This run uses the IHP SG13G2 PDK with a modified .lib file. The gates' delay, capacitance and power values were changed, so the results differ from those of the original IHP SG13G2. The other PDK files (.lef, .gds, wire RC) are unchanged.

### config.mk
export PLATFORM = ihp-sg13g2
export DESIGN_NAME = de_morgan_1a
export DESIGN_NICKNAME = d
export VERILOG_FILES = /design/src/rtl/de_morgan_1a.sv
export SDC_FILE = /design/constraint.sdc
export NUM_CORES = 1
export LEC_CHECK = 0
export BUFFER_PORTS_ARGS = -buffer_cell sg13g2_buf_2
export CORE_UTILIZATION = 46
export DETAILED_ROUTE_END_ITERATION = 10
export LIB_FILES = /design/modified/sg13g2_stdcell_typ_1p20V_25C.lib
export PLACE_DENSITY_LB_ADDON = 0.05
export RECOVER_POWER = 100
export SYNTH_ARGS = -nofsm -noshare
export SYNTH_HDL_FRONTEND = slang
export SYNTH_SLANG_ARGS = --single-unit
### constraint.sdc
create_clock -name clk -period 1.34 [get_ports clk]
set_clock_uncertainty 0.15 [all_clocks]
set_input_delay 0.067 -clock clk [delete_from_list [all_inputs] [get_ports clk]]
set_output_delay 0.067 -clock clk [all_outputs]
set_load 0.02 [all_outputs]
### src/rtl/de_morgan_1a.sv
// De Morgan law 1(a): c = ~(a & b), with registered copy and input-change counter.
// Optional c vs c_alt equivalence self-check built when DE_MORGAN_SELF_CHECK_EN is defined.
module de_morgan_1a #(
    parameter int WIDTH = 1,
    parameter int CNT_W = 16
) (
    input  logic             clk,
    input  logic             rst,
    input  logic [WIDTH-1:0] a,
    input  logic [WIDTH-1:0] b,
    output logic [WIDTH-1:0] c,
    output logic [WIDTH-1:0] c_q,
    output logic [WIDTH-1:0] c_alt,
    output logic [CNT_W-1:0] chg_cnt,
    output logic             mismatch,
    output logic [CNT_W-1:0] mismatch_cnt
);

    logic [WIDTH-1:0] w_nand;
    logic [WIDTH-1:0] w_alt;
    logic             w_chg;
    logic             w_chg_sat;

    logic [WIDTH-1:0] r_c_q;
    logic [WIDTH-1:0] r_a_q;
    logic [WIDTH-1:0] r_b_q;
    logic [CNT_W-1:0] r_chg_cnt;

    // Two independent gate structures so the self-check compares real logic
    assign w_nand = ~(a & b);
    assign w_alt  = ~a | ~b;

    assign c     = w_nand;
    assign c_alt = w_alt;

    assign w_chg     = (a != r_a_q) || (b != r_b_q);
    assign w_chg_sat = &r_chg_cnt;

    always_ff @(posedge clk) begin
        if (rst) begin
            r_c_q     <= '1;
            r_a_q     <= '0;
            r_b_q     <= '0;
            r_chg_cnt <= '0;
        end else begin
            r_c_q <= w_nand;
            r_a_q <= a;
            r_b_q <= b;
            if (w_chg && !w_chg_sat) begin
                r_chg_cnt <= r_chg_cnt + 1'b1;
            end
        end
    end

    assign c_q     = r_c_q;
    assign chg_cnt = r_chg_cnt;

`ifdef DE_MORGAN_SELF_CHECK_EN
    logic             w_diff;
    logic             w_mis_sat;
    logic             r_mismatch;
    logic [CNT_W-1:0] r_mismatch_cnt;

    assign w_diff    = (w_nand != w_alt);
    assign w_mis_sat = &r_mismatch_cnt;

    always_ff @(posedge clk) begin
        if (rst) begin
            r_mismatch     <= 1'b0;
            r_mismatch_cnt <= '0;
        end else if (w_diff) begin
            r_mismatch <= 1'b1;
            if (!w_mis_sat) begin
                r_mismatch_cnt <= r_mismatch_cnt + 1'b1;
            end
        end
    end

    assign mismatch     = r_mismatch;
    assign mismatch_cnt = r_mismatch_cnt;
`else
    assign mismatch     = 1'b0;
    assign mismatch_cnt = '0;
`endif

endmodule

### ihp-sg13g2_excerpts/config.mk
# Excerpt of ihp-sg13g2/config.mk
# A value set with ?= is a default, which the design's own settings replace.
export DONT_USE_CELLS += \
sg13g2_lgcp_1 \
sg13g2_sighold \
sg13g2_slgcp_1 \
sg13g2_dfrbp_2
export CORE_MARGIN ?= 17.5
export PLACE_DENSITY ?= 0.65
export MIN_ROUTING_LAYER    ?= Metal2
export MAX_ROUTING_LAYER    ?= Metal5
### ihp-sg13g2_excerpts/tech.lef
# Excerpt of ihp-sg13g2/lef/sg13g2_tech.lef
LAYER Metal1
  TYPE ROUTING ;
  DIRECTION HORIZONTAL ;
  PITCH 0.42 ;
  WIDTH 0.16 ;
END Metal1
LAYER Metal2
  TYPE ROUTING ;
  DIRECTION VERTICAL ;
  PITCH 0.48 ;
  WIDTH 0.20 ;
END Metal2
LAYER Metal3
  TYPE ROUTING ;
  DIRECTION HORIZONTAL ;
  PITCH 0.42 ;
  WIDTH 0.20 ;
END Metal3
LAYER Metal4
  TYPE ROUTING ;
  DIRECTION VERTICAL ;
  PITCH 0.48 ;
  WIDTH 0.20 ;
END Metal4
LAYER Metal5
  TYPE ROUTING ;
  DIRECTION HORIZONTAL ;
  PITCH 0.42 ;
  WIDTH 0.20 ;
END Metal5
# Excerpt of ihp-sg13g2/lef/sg13g2_stdcell.lef
SITE CoreSite
  CLASS CORE ;
  SIZE 0.48 BY 3.78 ;
END CoreSite
### ihp-sg13g2_excerpts/setRC.tcl
# Excerpt of ihp-sg13g2/setRC.tcl
# Resistance in kohm and capacitance in pF, per um of wire. Final timing uses extracted values instead.
set_layer_rc -layer Metal2 -resistance 2.53519E-03 -capacitance 1.69121E-04
set_layer_rc -layer Metal3 -resistance 1.54329E-03 -capacitance 1.82832E-04
set_layer_rc -layer Metal4 -resistance 6.31424E-04 -capacitance 1.66454E-04
set_layer_rc -layer Metal5 -resistance 6.84051E-04 -capacitance 8.57431E-05
set_wire_rc -signal -resistance 2.07259E-03 -capacitance 1.73072E-04
set_wire_rc -clock -resistance 2.48603E-03 -capacitance 1.44812E-04
### ihp-sg13g2_excerpts/modified/cells.lib
/* Modified .lib (not the original IHP SG13G2 values) */
/* An excerpt, not the whole library; the values are the modified ones that the flow read. It holds,
   for a selection of cell families, the type with the most instances after synthesis (run 1). It
   also covers part of the worst setup path after synthesis (run 1). Delay tables are given for some
   arcs of that path, cut to the rows and columns near its slews and loads. The other tables are
   samples, cut to their first index points. Everything else is left out. */
/* /design/modified/sg13g2_stdcell_typ_1p20V_25C.lib (modified) */
library (sg13g2_stdcell_typ_1p20V_25C) {
  delay_model : table_lookup;
  capacitive_load_unit (1,pf);
  leakage_power_unit : "1pW";
  time_unit : "1ns";
  voltage_unit : "1V";
  input_threshold_pct_fall : 50;
  input_threshold_pct_rise : 50;
  nom_voltage : 1.2;
  output_threshold_pct_fall : 50;
  output_threshold_pct_rise : 50;
  slew_lower_threshold_pct_fall : 20;
  slew_lower_threshold_pct_rise : 20;
  slew_upper_threshold_pct_fall : 80;
  slew_upper_threshold_pct_rise : 80;
  power_lut_template (POWER_7x7ds1) {
    variable_1 : input_transition_time;
    variable_2 : total_output_net_capacitance;
  }
  lu_table_template (TIMING_DELAY_7x7ds1) {
    variable_1 : input_net_transition;
    variable_2 : total_output_net_capacitance;
  }
  power_lut_template (passive_POWER_7x1ds1) {
    variable_1 : input_transition_time;
  }
  cell (sg13g2_a21oi_1) {
    area : 9.072;
    cell_leakage_power : 231.244;
    pin (Y) {
      direction : "output";
      function : "!((A1*A2)+B1)";
      max_capacitance : 0.3;
      timing () {
        related_pin : "A2";
        timing_sense : negative_unate;
        timing_type : combinational;
        cell_fall (TIMING_DELAY_7x7ds1) {
          index_1 ("0.0966, 0.174, 0.3294");
          index_2 ("0.001, 0.0234");
          values ( \
            "0.0935575, 0.226502", \
            "0.117978, 0.268221", \
            "0.151944, 0.337022" \
          );
        }
      }
    }
    pin (A1) {
      direction : "input";
      capacitance : 0.00349615;
    }
    pin (A2) {
      direction : "input";
      capacitance : 0.00353741;
    }
    pin (B1) {
      direction : "input";
      capacitance : 0.00333882;
    }
  }
  cell (sg13g2_and3_1) {
    area : 12.7008;
    cell_leakage_power : 190.661;
    pin (X) {
      direction : "output";
      function : "(A*B*C)";
      max_capacitance : 0.3;
      timing () {
        related_pin : "A";
        timing_sense : positive_unate;
        timing_type : combinational;
        cell_rise (TIMING_DELAY_7x7ds1) {
          index_1 ("0.0186, 0.0966, 0.174");
          index_2 ("0.001, 0.0234");
          values ( \
            "0.0907994, 0.167163", \
            "0.122917, 0.199796", \
            "0.146297, 0.224727" \
          );
        }
      }
    }
    pin (A) {
      direction : "input";
      capacitance : 0.00327108;
    }
    pin (B) {
      direction : "input";
      capacitance : 0.00324359;
    }
    pin (C) {
      direction : "input";
      capacitance : 0.003254;
    }
  }
  cell (sg13g2_buf_1) {
    area : 7.2576;
    cell_leakage_power : 122.452;
    pin (X) {
      direction : "output";
      function : "A";
      max_capacitance : 0.3;
      timing () {
        related_pin : "A";
        timing_sense : positive_unate;
        timing_type : combinational;
        cell_rise (TIMING_DELAY_7x7ds1) {
          index_1 ("0.0186, 0.0966, 0.174");
          index_2 ("0.001, 0.0234");
          values ( \
            "0.0780304, 0.181045", \
            "0.13027, 0.234288", \
            "0.162947, 0.268123" \
          );
        }
      }
      internal_power () {
        related_pin : "A";
        rise_power (POWER_7x7ds1) {
          index_1 ("0.0186, 0.0966, 0.174");
          index_2 ("0.001, 0.0234");
          values ( \
            "0.0049144, 0.005267", \
            "0.00468102, 0.00497003", \
            "0.00471369, 0.00492571" \
          );
        }
      }
    }
    pin (A) {
      direction : "input";
      capacitance : 0.00296504;
    }
  }
  cell (sg13g2_dfrbpq_1) {
    area : 48.9888;
    cell_leakage_power : 811.72;
    pin (Q) {
      direction : "output";
      function : "IQ";
      max_capacitance : 0.3;
      timing () {
        related_pin : "CLK";
        timing_sense : non_unate;
        timing_type : rising_edge;
        cell_rise (TIMING_DELAY_7x7ds1) {
          index_1 ("0.0186, 0.0966");
          index_2 ("0.0234, 0.039");
          values ( \
            "0.223772, 0.267521", \
            "0.262299, 0.306165" \
          );
        }
      }
    }
    pin (CLK) {
      direction : "input";
      capacitance : 0.00290816;
      internal_power () {
        rise_power (passive_POWER_7x1ds1) {
          index_1 ("0.0186, 0.0966, 0.174");
          values ( \
            "0.0131457, 0.012686, 0.0127174" \
          );
        }
      }
    }
    pin (D) {
      direction : "input";
      capacitance : 0.0014906;
    }
    pin (RESET_B) {
      direction : "input";
      capacitance : 0.00534099;
    }
    ff (IQ,IQN) {
      clear : "RESET_B'";
      clocked_on : "CLK";
      next_state : "D";
    }
  }
  cell (sg13g2_inv_1) {
    area : 5.4432;
    cell_leakage_power : 111.516;
    pin (Y) {
      direction : "output";
      function : "!(A)";
      max_capacitance : 0.3;
      timing () {
        related_pin : "A";
        timing_sense : negative_unate;
        timing_type : combinational;
        cell_rise (TIMING_DELAY_7x7ds1) {
          index_1 ("0.0186, 0.0966");
          index_2 ("0.001, 0.0234");
          values ( \
            "0.0193308, 0.0798031", \
            "0.0374434, 0.119736" \
          );
        }
      }
    }
    pin (A) {
      direction : "input";
      capacitance : 0.00298215;
    }
  }
  cell (sg13g2_mux2_1) {
    area : 18.144;
    cell_leakage_power : 490.215;
    pin (X) {
      direction : "output";
      function : "(!S*A0)+(S*A1)";
      max_capacitance : 0.3;
      timing () {
        related_pin : "A0";
        timing_sense : positive_unate;
        timing_type : combinational;
        cell_rise (TIMING_DELAY_7x7ds1) {
          index_1 ("0.0186, 0.0966, 0.174");
          index_2 ("0.001, 0.0234");
          values ( \
            "0.0692086, 0.131073", \
            "0.100319, 0.162475", \
            "0.121489, 0.184428" \
          );
        }
      }
    }
    pin (A0) {
      direction : "input";
      capacitance : 0.00280836;
    }
    pin (A1) {
      direction : "input";
      capacitance : 0.00291346;
    }
    pin (S) {
      direction : "input";
      capacitance : 0.00510081;
    }
  }
  cell (sg13g2_nand2_1) {
    area : 7.2576;
    cell_leakage_power : 127.556;
    pin (Y) {
      direction : "output";
      function : "!(A*B)";
      max_capacitance : 0.3;
    }
    pin (A) {
      direction : "input";
      capacitance : 0.00308795;
    }
    pin (B) {
      direction : "input";
      capacitance : 0.00318659;
    }
  }
  cell (sg13g2_nand4_1) {
    area : 10.8864;
    pin (Y) {
      direction : "output";
      function : "!(A*B*C*D)";
      max_capacitance : 0.3;
      timing () {
        related_pin : "C";
        timing_sense : negative_unate;
        timing_type : combinational;
        cell_fall (TIMING_DELAY_7x7ds1) {
          index_1 ("0.0186, 0.0966, 0.174, 0.3294");
          index_2 ("0.001, 0.0234");
          values ( \
            "0.0649356, 0.210833", \
            "0.0859688, 0.235424", \
            "0.100666, 0.256799", \
            "0.122374, 0.295193" \
          );
        }
      }
    }
    pin (A) {
      direction : "input";
      capacitance : 0.003072;
    }
    pin (B) {
      direction : "input";
      capacitance : 0.00322106;
    }
    pin (C) {
      direction : "input";
      capacitance : 0.0032411;
    }
    pin (D) {
      direction : "input";
      capacitance : 0.00320929;
    }
  }
  cell (sg13g2_nor3_1) {
    area : 9.072;
    cell_leakage_power : 140.724;
    pin (Y) {
      direction : "output";
      function : "!(A+B+C)";
      max_capacitance : 0.3;
      timing () {
        related_pin : "B";
        timing_sense : negative_unate;
        timing_type : combinational;
        cell_rise (TIMING_DELAY_7x7ds1) {
          index_1 ("0.0966, 0.174");
          index_2 ("0.001, 0.0234, 0.039");
          values ( \
            "0.130252, 0.403507, 0.588635", \
            "0.151771, 0.43893, 0.624167" \
          );
        }
      }
      internal_power () {
        related_pin : "C";
        rise_power (POWER_7x7ds1) {
          index_1 ("0.0186, 0.0966, 0.174");
          index_2 ("0.001, 0.0234");
          values ( \
            "0.00420635, 0.00466904", \
            "0.00401519, 0.00436526", \
            "0.00418195, 0.00428629" \
          );
        }
      }
    }
    pin (A) {
      direction : "input";
      capacitance : 0.00343252;
    }
    pin (B) {
      direction : "input";
      capacitance : 0.00344538;
    }
    pin (C) {
      direction : "input";
      capacitance : 0.00330459;
    }
  }
  cell (sg13g2_nor4_1) {
    area : 10.8864;
    pin (Y) {
      direction : "output";
      function : "!(A+B+C+D)";
      max_capacitance : 0.3;
      timing () {
        related_pin : "D";
        timing_sense : negative_unate;
        timing_type : combinational;
        cell_rise (TIMING_DELAY_7x7ds1) {
          index_1 ("0.174, 0.3294");
          index_2 ("0.001, 0.0234");
          values ( \
            "0.154895, 0.530904", \
            "0.192009, 0.608761" \
          );
        }
      }
    }
    pin (A) {
      direction : "input";
      capacitance : 0.00340489;
    }
    pin (B) {
      direction : "input";
      capacitance : 0.00342342;
    }
    pin (C) {
      direction : "input";
      capacitance : 0.00338846;
    }
    pin (D) {
      direction : "input";
      capacitance : 0.00322915;
    }
  }
  cell (sg13g2_o21ai_1) {
    area : 9.072;
    cell_leakage_power : 197.558;
    pin (Y) {
      direction : "output";
      function : "!((A1+A2)*B1)";
      max_capacitance : 0.3;
      timing () {
        related_pin : "A1";
        timing_sense : negative_unate;
        timing_type : combinational;
        cell_rise (TIMING_DELAY_7x7ds1) {
          index_1 ("0.0186, 0.0966, 0.174");
          index_2 ("0.001, 0.0234");
          values ( \
            "0.0695152, 0.232572", \
            "0.0991622, 0.266273", \
            "0.118439, 0.295116" \
          );
        }
      }
    }
    pin (A1) {
      direction : "input";
      capacitance : 0.00394471;
    }
    pin (A2) {
      direction : "input";
      capacitance : 0.0039085;
    }
    pin (B1) {
      direction : "input";
      capacitance : 0.00375527;
    }
  }
  cell (sg13g2_or4_1) {
    area : 14.5152;
    cell_leakage_power : 183.681;
    pin (X) {
      direction : "output";
      function : "(A+B+C+D)";
      max_capacitance : 0.3;
      timing () {
        related_pin : "A";
        timing_sense : positive_unate;
        timing_type : combinational;
        cell_rise (TIMING_DELAY_7x7ds1) {
          index_1 ("0.0186, 0.0966, 0.174");
          index_2 ("0.001, 0.0234, 0.039");
          values ( \
            "0.0709275, 0.144051, 0.190445", \
            "0.116162, 0.189124, 0.235534", \
            "0.147419, 0.221678, 0.267919" \
          );
        }
      }
    }
    pin (A) {
      direction : "input";
      capacitance : 0.00339008;
    }
    pin (B) {
      direction : "input";
      capacitance : 0.00327127;
    }
    pin (C) {
      direction : "input";
      capacitance : 0.00322835;
    }
    pin (D) {
      direction : "input";
      capacitance : 0.0031208;
    }
  }
  cell (sg13g2_tiehi) {
    area : 7.2576;
    cell_leakage_power : 82.4539;
    pin (L_HI) {
      direction : "output";
      function : "1";
    }
  }
  cell (sg13g2_xor2_1) {
    area : 14.5152;
    cell_leakage_power : 358.545;
    pin (X) {
      direction : "output";
      function : "(A^B)";
      max_capacitance : 0.3;
      timing () {
        related_pin : "A";
        timing_sense : non_unate;
        timing_type : combinational;
        cell_rise (TIMING_DELAY_7x7ds1) {
          index_1 ("0.0186, 0.0966");
          index_2 ("0.001, 0.0234, 0.039");
          values ( \
            "0.0769313, 0.249774, 0.368153", \
            "0.114415, 0.293135, 0.411899" \
          );
        }
      }
    }
    pin (A) {
      direction : "input";
      capacitance : 0.00695178;
    }
    pin (B) {
      direction : "input";
      capacitance : 0.00621409;
    }
  }
}
# results with the modified .lib
# --- After elaboration in Yosys (flattened, before gate mapping) ---
# Cells that the tools add are included.
totals:
  ff_bits: 19
  inputBits: 4
  out_inout_bits: 36
  word_cells: 16
op_classes:
  addsub: 1
  n_eq_ne: 2
  bitwise: 5
  reduce_logical: 4
op_table:
  columns: ["cell", "count"]
  rows:
  - ["adder 16 x 1 -> 16 bit, second input constant", 1]
  - ["AND reduction 16 bit", 1]
  - ["inverter 1 bit", 3]
  - ["!= test 1 bit", 2]
  - ["bitwise AND 1 bit", 1]
  - ["logical AND 1 bit", 1]
  - ["logical NOT 1 bit", 1]
  - ["logical OR 1 bit", 1]
  - ["bitwise OR 1 bit", 1]

# --- Depth between registers and ports, before layout ---
# Gate-level depths: netlist (run 1).
logic_depth:
  word_depth: 3
  ltp_mapped: 5
  ltp_nobuf: 4

# --- Least setup slack after synthesis (run 1) ---
# No wires, ideal clock.
synth_timing:
  path_type: "register to register"
  startpoint: "register r_chg_cnt[9] (netlist: chg_cnt[9])"
  endpoint: "register r_chg_cnt[2] (netlist: chg_cnt[2])"
  setup_ns: 0.142
  arrival_ns: 1.083
  required_ns: 1.048
  path_slack_ns: -0.035
  path_stages_with_launch: 5
  path_buffers: 0
  period_less_slack_ns: 1.375
  cell_sequence: "dfrbpq_1 nand4_1 nor4_1 a21oi_1 nor3_1"
synth_between:
  elab_chain_len: 3
synth_lines:
  columns: ["item", "line_no", "source"]
  rows:
  - ["start, declared", "27", "logic [CNT_W-1:0] r_chg_cnt;"]
  - ["start signal, assigned", "50", "r_chg_cnt <= r_chg_cnt + 1'b1;"]
  - ["AND reduction 16 bit", "37", "assign w_chg_sat = &r_chg_cnt;"]
  - ["logical NOT 1 bit", "49", "if (w_chg && !w_chg_sat) begin"]
  - ["logical AND 1 bit", "49", null]
# Every way passes these cells.
# A chain may end at the register's enable or synchronous reset.

# --- Worst setup path in the final report (run 1) ---
layout_timing:
  startpoint: "register r_chg_cnt[7] (netlist: chg_cnt[7])"
  endpoint: "register r_chg_cnt[2] (netlist: chg_cnt[2])"
# The elaborated chain is that of the path after synthesis.

# --- Use of the excerpt's cells after synthesis (run 1) ---
synth_cells_by_type:
  columns: ["cell_type", "count", "total_area_um2"]
  rows:
  - ["dfrbpq_1", 19, 930.8]
  - ["buf_1", 19, 137.9]
  - ["inv_1", 12, 65.3]
  - ["nor3_1", 9, 81.6]
  - ["a21oi_1", 7, 63.5]
  - ["nand2_1", 7, 50.8]
  - ["o21ai_1", 6, 54.4]
  - ["nor4_1", 5, 54.4]
  - ["mux2_1", 3, 54.4]
  - ["nand4_1", 3, 32.7]
  - ["xor2_1", 2, 29.0]
  - ["and3_1", 2, 25.4]
  - ["or4_1", 1, 14.5]
  - ["tiehi", 1, 7.3]
  - ["other types (15)", 41, 424.6]
  - ["total", 137, 2026.7]

# --- Cell delays on the worst setup path before layout (run 1) ---
# No wires, ideal clock.
synth_launch:
  path_type: "register to register"
  launch_clock_arrival_ns: 0.0000
synth_arcs:
  columns: ["cell_type", "arc", "edges", "input_slew_ns", "fanout", "load_cap_pF", "cell_delay_ns"]
  rows:
  - ["dfrbpq_1", "CLK to Q", "rise to rise", 0.0000, 5, 0.0337, 0.2435]
  - ["nand4_1", "C to Y", "rise to fall", 0.1459, 6, 0.0217, 0.2375]
  - ["nor4_1", "D to Y", "fall to rise", 0.2226, 2, 0.0070, 0.2704]
  - ["a21oi_1", "A2 to Y", "rise to fall", 0.2705, 2, 0.0069, 0.1846]
  - ["nor3_1", "B to Y", "fall to rise", 0.1349, 1, 0.0015, 0.1469]
synth_capture:
  arrival_ns: 1.0830
  required_ns: 1.0478
  path_slack_ns: -0.0351

# results with the modified .lib
==> results of run 1 <==
[Yosys cell counts]
master	number	area, µm²
or2_1	1	9.07
nor3_2	1	16.3
and3_1	2	25.4
dfrbpq_1	19	931
nor2b_1	7	63.5
and2_1	2	18.1
nand2b_1	2	18.1
a21oi_1	7	63.5
nor4_1	5	54.4
or2_2	1	10.9
tielo	1	7.26
nor2_2	1	10.9
mux2_1	3	54.4
inv_1	12	65.3
nand4_1	3	32.7
or4_1	1	14.5
nor3_1	9	81.6
tiehi	1	7.26
buf_1	19	138
and4_1	1	14.5
nand2_1	7	50.8
nor4_2	1	21.8
o21ai_1	6	54.4
xor2_1	2	29.0
nand3_1	6	54.4
nor2_1	9	65.3
a21o_1	1	12.7
buf_4	1	14.5
a221oi_1	6	87.1
[per-stage QoR]
stage,total power [mW],area (µm²),setup TNS (ns),instances
detailed placement,1.04,2530,-0.661,200
global placement,1.04,2530,-0.272,200
CTS,1.23,2700,-0.293,211
global route,1.26,2710,-2.13,212
floorplan,1.02,2280,-0.0594,171
finish,1.22,2710,-0.669,212
[kinds of logic after synthesis]
kind of cell	synth area share [%]
AOI/OAI and AO/OA	10.7
xor gates and xnor gates	1.43
buffers and inverters	10.7
DFF	45.9
muxes	2.69
other	0.716
and+or+nand+nor	27.8
[worst paths after layout]
check | to | slack (ns)
worst max-delay path | chg_cnt[2]$_SDFFE_PP0P_ | -0.12
worst max register to register | chg_cnt[2]$_SDFFE_PP0P_ | -0.12
worst min register to register | chg_cnt[15]$_SDFFE_PP0P_ | 0.34
worst min-delay path | chg_cnt[13]$_SDFFE_PP0P_ | 0.03
[sequential cells by signal, indices dropped and copies added, names as in the netlist]
signal,flops
c_q,1
chg_cnt,16
r_a_q,1
r_b_q,1
[power breakdown]
| group | switching [mW] | internal, mW | total (mW) |
|---|---|---|---|
| registers | 0.00592 | 0.912 | 0.918 |
| logic | 0.0762 | 0.0325 | 0.109 |
| clock network | 0.129 | 0.0656 | 0.195 |
[area by class of cell]
type	count	area [µm²]
clock buffer	5	45.4
tie	36	261
timing repair buffer	55	475
inverter	12	65.3
multi-input combinational	84	924
fill	261	1510
sequential	19	936
clock inverter	1	5.44
[per-layer routing]
layer	vias to the layer above	track usage (%)
Metal3	18	9.60
Metal2	438	14.9
Metal4	0	0
Metal5	-	0
Metal1	587	-
[worst min-delay path, stage by stage]
cell and delay (ns):
buf_2 0.14, buf_1 0.22, a221oi_1 0.08
[what timing repair did]
item                                    in CTS  in global routing
gates resized for setup                      5                  7
endpoints found under the setup margin      14                 16
gates cloned                                 0                  0
hold endpoints to repair                     7                  0
pin swaps                                    5                 17
hold buffers                                 4                  0
setup buffers                                1                  1
==> results.toml, run 1 <==
[worst_setup_path]
startpoint = "chg_cnt[7]$_SDFFE_PP0P_"
arrival_ns = 1.51
slowest_stage = "nor4_2"
path_buf_inv = 1
crit_type = "reg2reg"
path_delay_family = "simple AND/OR/NAND/NOR gates"
cp_num_cells = 5
r2r-start = "chg_cnt[7]$_SDFFE_PP0P_"
start_kind = "register"
worstPathCellList = "nand4_1, buf_8, nor4_2, a21oi_2, nor3_2"
rr_worst_depth = 5
critPathMaxStageDelay_ns = 0.31
required_ns = 1.39
end_kind = "register"
path_max_fanout = 6

[pwr]
p_leak_nw = 139
power_per_cell_area_nw_per_um2 = 450
ir_drop_uv = 3790

[clocking]
clkTransAtPathRegs_ns = 0.11
clk_latency_ns = 0.35
h-tree-depth = 2
cts_buffer_depth = 2
cts_tree = "done"
root_buffer = "buf_2"
cts_sinks = 19
cts_made_buffers = 5

[yosys]
synthCells = 137
syn_avg_cell_area_um2 = 14.8
synthDistinctLibCells = 29
ys_ff_latch = 19
post_synth_instance_area_um2 = 2030
yosysWarnings = 1
seq_area_frac_synth_pct = 45.9

[drt]
num_vias = 1043
detailroute.wirelength.metal3_mm = 1.81
wl_metal2_mm = 2.30
top_layer_used = "Metal4"
wl_per_cell_um = 19.8
drc = 0
first_pass_iters = 4
wl_mm = 4.20
ant_nets = 0
routed_via_density = 4.92
routed-wl-metal4_um = 92
drt_iter0_markers = 48

[grt]
antenna_found_initial = 0
grt_max_degree = 9
grt_usage_pct = 5.94
grt_pass1_wl_mm = 6.73
grt_pass1_vias = 1123
grt_overflow = 0

[floorplanning]
pin_count = 40
n_tap_cell = 0
die_area_um2 = 10300
chipHeight_um = 101
die_w_um = 101
core_area_um2 = 4230
num_rows = 17
start_util_pct = 48.0

[timing]
setup_slack_ns = -0.123
worstMarginPinSlew_ns = 0.319
fin_hold_ws_ns = 0.0298
drv_fanout = 0
final-hold-violation-count = 0
fmax_ghz = 0.684
drv_slew = 0
rsz0062_at_grt = "true"
final-setup-viol-count = 10
slew_headroom_pct = 87.3
fin_crit_ns = 1.46
period_share_pct = 109

[final_layout]
final_cell_mix = "buf_1, tiehi, tielo, dfrbpq_1, inv_1"
diodes = 0
fin_util_pct = 64.2
nets = 217
layout-drive-gt1-share_pct = 12.3
syn2layout_area_growth_pct = 33.8
final_common_cell = "buf_1"

[job]
drv_cap = 0

[hold_path]
hold_path.class = "in2reg"
min_from = "rst"
min_path_cells = 3

[place]
pre_cts_ws_ns = -0.123
gp_congestion = 0.549
post-dp-hpwl_mm = 3.30
io_buffers = 22

[outcome]
violations = "setup timing"
status = "complete, but fails checks"
(Power assumes the default switching activity.)
==> run 2: changes to the inputs <==
--- a/config.mk
+++ b/config.mk
@@ -11,6 +11,7 @@
 export LIB_FILES = /design/modified/sg13g2_stdcell_typ_1p20V_25C.lib
 export PLACE_DENSITY_LB_ADDON = 0.05
 export RECOVER_POWER = 100
+export SKIP_CTS_REPAIR_TIMING = 1
 export SYNTH_ARGS = -nofsm -noshare
 export SYNTH_HDL_FRONTEND = slang
 export SYNTH_SLANG_ARGS = --single-unit
==> constraint.sdc (replaced) <==
create_clock -name clk -period 1.34 [get_ports clk]
set_clock_uncertainty 0.15 [all_clocks]
set_input_delay 0.268 -clock clk [delete_from_list [all_inputs] [get_ports clk]]
set_output_delay 0.268 -clock clk [all_outputs]
set_load 0.02 [all_outputs]
# results with the modified .lib
==> results.toml, run 2 (same netlist as run 1, synthesis figures left out) <==
[floorplanning]
pin_count = 40
start_util_pct = 48.0
chipHeight_um = 101
num_rows = 17
die_area_um2 = 10300
die_w_um = 101
n_tap_cell = 0
core_area_um2 = 4230

[pwr]
power_frac_seq_pct = 74.3
power_per_cell_area_nw_per_um2 = 417
pwr-share-clk_pct = 15.3
swShare_pct = 17.0
p_leak_nw = 141
p_comb_share_pct = 10.4
ir_drop_uv = 3980
intPower_mw = 1.03
totalPowerFinal_mw = 1.24
p_switching_mw = 0.211

[clocking]
root_buffer = "buf_2"
cts_tree = "done"
cts_sinks = 19
clk_latency_ns = 0.33
clkTransAtPathRegs_ns = 0.10
cts_buffer_depth = 2
cts_made_buffers = 5
h-tree-depth = 2

[final_layout]
diodes = 0
final_cell_mix = "buf_2, buf_8, tiehi, dfrbpq_1, tielo"
nets = 213
layout-drive-gt1-share_pct = 27.4
final_common_cell = "buf_2"
largest_reg_flops = 16
syn2layout_area_growth_pct = 46.6
fin_util_pct = 70.3

[grt]
grt_pass1_wl_mm = 6.33
grt_pass1_vias = 1054
grt_usage_pct = 5.56
grt_overflow = 0
grt_max_degree = 9
antenna_found_initial = 0

[worst_setup_path]
r2r-start = "chg_cnt[8]$_SDFFE_PP0P_"
start_kind = "register"
r2r_end = "chg_cnt[0]$_SDFFE_PP0P_"
crit_type = "reg2reg"
worstPathCellList = "nand4_1, buf_4, nor4_2, a21oi_1, nor3_1"
path_delay_family = "simple AND/OR/NAND/NOR gates"
required_ns = 1.39
arrival_ns = 1.49
rr_worst_depth = 5
slowest_stage = "nor4_2"
startpoint = "chg_cnt[8]$_SDFFE_PP0P_"
path_max_fanout = 6
ff2ff_setup_slack_ns = -0.11
end_kind = "register"
critPathMaxStageDelay_ns = 0.34
path_buf_inv = 1

[hold_path]
min_from = "b"
holdPathEnd = "c_q$_SDFF_PP1_"
hold_path.class = "in2reg"
min_path_cells = 3

[timing]
final-hold-violation-count = 0
setup_slack_ns = -0.108
fin_crit_ns = 1.45
period_share_pct = 108
drv_slew = 0
slew_headroom_pct = 86.9
fmax_ghz = 0.691
drv_fanout = 0
final-setup-viol-count = 11
worstMarginPinSlew_ns = 0.330
rsz0062_at_grt = "true"

[outcome]
violations = "setup timing"
status = "complete, but fails checks"

[drt]
drc = 0
ant_nets = 0
first_pass_iters = 4
wl_per_cell_um = 19.6
routed_via_density = 5.02
num_vias = 1045
wl_mm = 4.09
drt_iter0_markers = 75

[job]
drv_cap = 0

[place]
post-dp-hpwl_mm = 3.29
io_buffers = 22
gp_congestion = 0.519
[run 2: cell count changes in the layout (fill, tap and decap cells not counted), sizes merged]
| cell | before | now |
|---|---|---|
| dlygate4sd3 | 4 | 0 |
[run 2: metrics by stage]
stage                     worst slack [ns]  std cells  hold slack, ns  setup TNS [ns]  instance area (µm²)
after global placement              -0.176        200           0.300           -1.99                 2540
after detailed placement            -0.257        200           0.319           -2.20                 2540
after floorplan                    -0.0658        171           0.177          -0.203                 2300
after global routing                -0.197        208          0.0900           -2.33                 2970
final                               -0.108        208           0.112          -0.494                 2970
after CTS                           -0.140        206          0.0781           -1.39                 2590
[run 2: power groups by stage]
stage          sequential, mW  combinational (mW)  clock [mW]
2_1_floorplan           0.948              0.0753           0
3_3_place_gp            0.941               0.100           0
3_5_place_dp            0.941               0.102           0
4_1_cts                 0.916               0.103       0.198
5_1_grt                 0.918               0.141       0.220
6_report                0.920               0.129       0.190
[run 2: worst max path at each step]
stage	endpoint	slack (ns)	depth (start not counted)
2_1_floorplan	chg_cnt[11]$_SDFFE_PP0P_	-0.07	4
3_3_place_gp	chg_cnt[6]$_SDFFE_PP0P_	-0.18	5
3_5_place_dp	chg_cnt[2]$_SDFFE_PP0P_	-0.26	6
5_1_grt	chg_cnt[7]$_SDFFE_PP0P_	-0.20	4
6_report	chg_cnt[0]$_SDFFE_PP0P_	-0.11	5
4_1_cts	chg_cnt[1]$_SDFFE_PP0P_	-0.14	4
[run 2: cell type report]
cell class	instances	area, µm²
fill	202	1250
sequential	19	933
multi-input combinational	84	911
timing repair buffer	51	751
tie	36	261
inverter	12	65.3
clock buffer	5	45.4
clock inverter	1	5.44
[run 2: worst min-delay path: cells and delay by family]
kind | cells | cell delay [ns]
buffers and inverters | 2 | 0.25
and+or+nand+nor | 1 | 0.05
[run 2: metal layers]
layer | up-vias | wire length, µm | track usage [%]
Metal1 | 580 | - | -
Metal2 | 445 | 2180 | 14.3
Metal3 | 20 | 1740 | 8.71
Metal4 | 0 | 161 | 0
Metal5 | - | 0 | 0
==> run 3: changes to the inputs <==
--- a/config.mk
+++ b/config.mk
@@ -6,7 +6,7 @@
 export NUM_CORES = 1
 export LEC_CHECK = 0
 export BUFFER_PORTS_ARGS = -buffer_cell sg13g2_buf_2
-export CORE_UTILIZATION = 46
+export CORE_UTILIZATION = 51
 export DETAILED_ROUTE_END_ITERATION = 10
 export LIB_FILES = /design/modified/sg13g2_stdcell_typ_1p20V_25C.lib
 export PLACE_DENSITY_LB_ADDON = 0.05
==> constraint.sdc (replaced) <==
create_clock -name clk -period 1.6 [get_ports clk]
set_clock_uncertainty 0.15 [all_clocks]
set_input_delay 0.32 -clock clk [delete_from_list [all_inputs] [get_ports clk]]
set_output_delay 0.32 -clock clk [all_outputs]
set_load 0.02 [all_outputs]
# results with the modified .lib
==> results.toml, run 3 (same netlist as run 1, synthesis figures left out) <==
[drt]
wl_mm = 3.77
drc = 0
first_pass_iters = 4
wl_per_cell_um = 19.2
ant_nets = 0
routed_via_density = 5.15
drt_iter0_markers = 46
num_vias = 1009

[final_layout]
nets = 201
final_common_cell = "buf_1"
fin_cells = 196
syn2layout_area_growth_pct = 21.8
fin_util_pct = 65.4
final_cell_mix = "buf_1, dfrbpq_1, tiehi, tielo, inv_1"
layout-drive-gt1-share_pct = 8.16
largest_reg_flops = 16
diodes = 0
postLayoutCellArea_um2 = 2470
n_fill_cell = 215

[worst_setup_path]
required_ns = 1.65
arrival_ns = 1.52
crit_type = "reg2reg"
start_kind = "register"
path_max_fanout = 4
end_kind = "register"

[pwr]
p_leak_nw = 124
power_per_cell_area_nw_per_um2 = 410
power_frac_seq_pct = 76.1
p_comb_share_pct = 7.9
swShare_pct = 17.1
p_switching_mw = 0.173
intPower_mw = 0.839
pwr-share-clk_pct = 16.1
ir_drop_uv = 2060

[hold_path]
hold_path.class = "in2reg"

[floorplanning]
chipHeight_um = 98.0
num_rows = 16
n_tap_cell = 0
die_area_um2 = 9610
start_util_pct = 53.7
pin_count = 40
core_area_um2 = 3770
die_w_um = 98.0

[grt]
grt_max_degree = 9
grt_usage_pct = 6.07
grt_pass1_vias = 1047
grt_pass1_wl_mm = 6.23
grt_overflow = 0
antenna_found_initial = 0

[place]
dpl_cell_area_um2 = 2450
post-dp-hpwl_mm = 3.13
dp.cells = 190
gp_congestion = 0.507
io_buffers = 22

[clocking]
h-tree-depth = 2
cts_made_buffers = 5
root_buffer = "buf_2"
cts_tree = "done"
cts_sinks = 19
clkTransAtPathRegs_ns = 0.09
clk_latency_ns = 0.35
cts_buffer_depth = 2

[timing]
drv_slew = 0
slew_headroom_pct = 84.0
worstMarginPinSlew_ns = 0.402
final-hold-violation-count = 0
final-setup-viol-count = 0
rsz0062_at_grt = "false"
period_share_pct = 92.0
fmax_ghz = 0.679
drv_fanout = 0
fin_crit_ns = 1.47

[job]
drv_cap = 0

[outcome]
status = "completed"
-- run 3: changes by cell type in the layout (fill, tap and decap cells not counted), sizes merged --
| cell | delta |
|---|---|
| buf | -12 |
-- run 3: path summary, 6_finish.rpt --
path	startpoint	to	slack, ns	cells after the start
worst max-delay path	chg_cnt[9]$_SDFFE_PP0P_	chg_cnt[7]$_SDFFE_PP0P_	0.13	5
worst min-delay path	b	c_q$_SDFF_PP1_	0.13	3
worst max register to register	chg_cnt[9]$_SDFFE_PP0P_	chg_cnt[7]$_SDFFE_PP0P_	0.13	5
worst min register to register	chg_cnt[15]$_SDFFE_PP0P_	chg_cnt[15]$_SDFFE_PP0P_	0.21	2
-- run 3: final cells by class --
class	count	area, µm²	area share [%]
clock buffers	5	45.4	1.84
clock inverters	1	5.44	0.221
inverters	12	65.3	2.65
multi-input cells	84	864	35.0
flip-flops and latches	19	931	37.7
tie cells	36	261	10.6
repair buffers	39	296	12.0
-- run 3: through the flow --
stage	power (mW)	hold slack [ns]	setup slack (ns)	setup TNS, ns
global route	1.05	0.102	0.00389	0
global placement	0.868	0.185	0.00894	0
CTS	1.02	0.123	0.113	0
floorplan	0.854	0.220	0.140	0
detailed placement	0.870	0.195	-0.0547	-0.109
finish	1.01	0.134	0.128	0
-- run 3: per-layer routing --
| layer | track usage, % | vias to the layer above | part of all wire, % | routed length [µm] |
|---|---|---|---|---|
| Metal5 | 0 | - | 0 | 0 |
| Metal4 | 0 | 0 | 3.4 | 128 |
| Metal3 | 9.17 | 24 | 43 | 1600 |
| Metal2 | 16.0 | 428 | 54 | 2040 |
| Metal1 | - | 557 | - | - |
-- run 3: worst max-delay path, cell delays in order, from the launching register on --
cell and delay [ns]:
dfrbpq_1 0.22, nand4_1 0.18, buf_2 0.23, nor3_1 0.19, nor3_2 0.13, a221oi_1 0.22
-- run 3: power groups by stage --
stage	clock, mW	combinational, mW	sequential [mW]
after global placement	0	0.0780	0.790
after CTS	0.170	0.0797	0.769
final	0.163	0.0797	0.770
after detailed placement	0	0.0795	0.791
after floorplan	0	0.0603	0.794
after global routing	0.190	0.0895	0.769
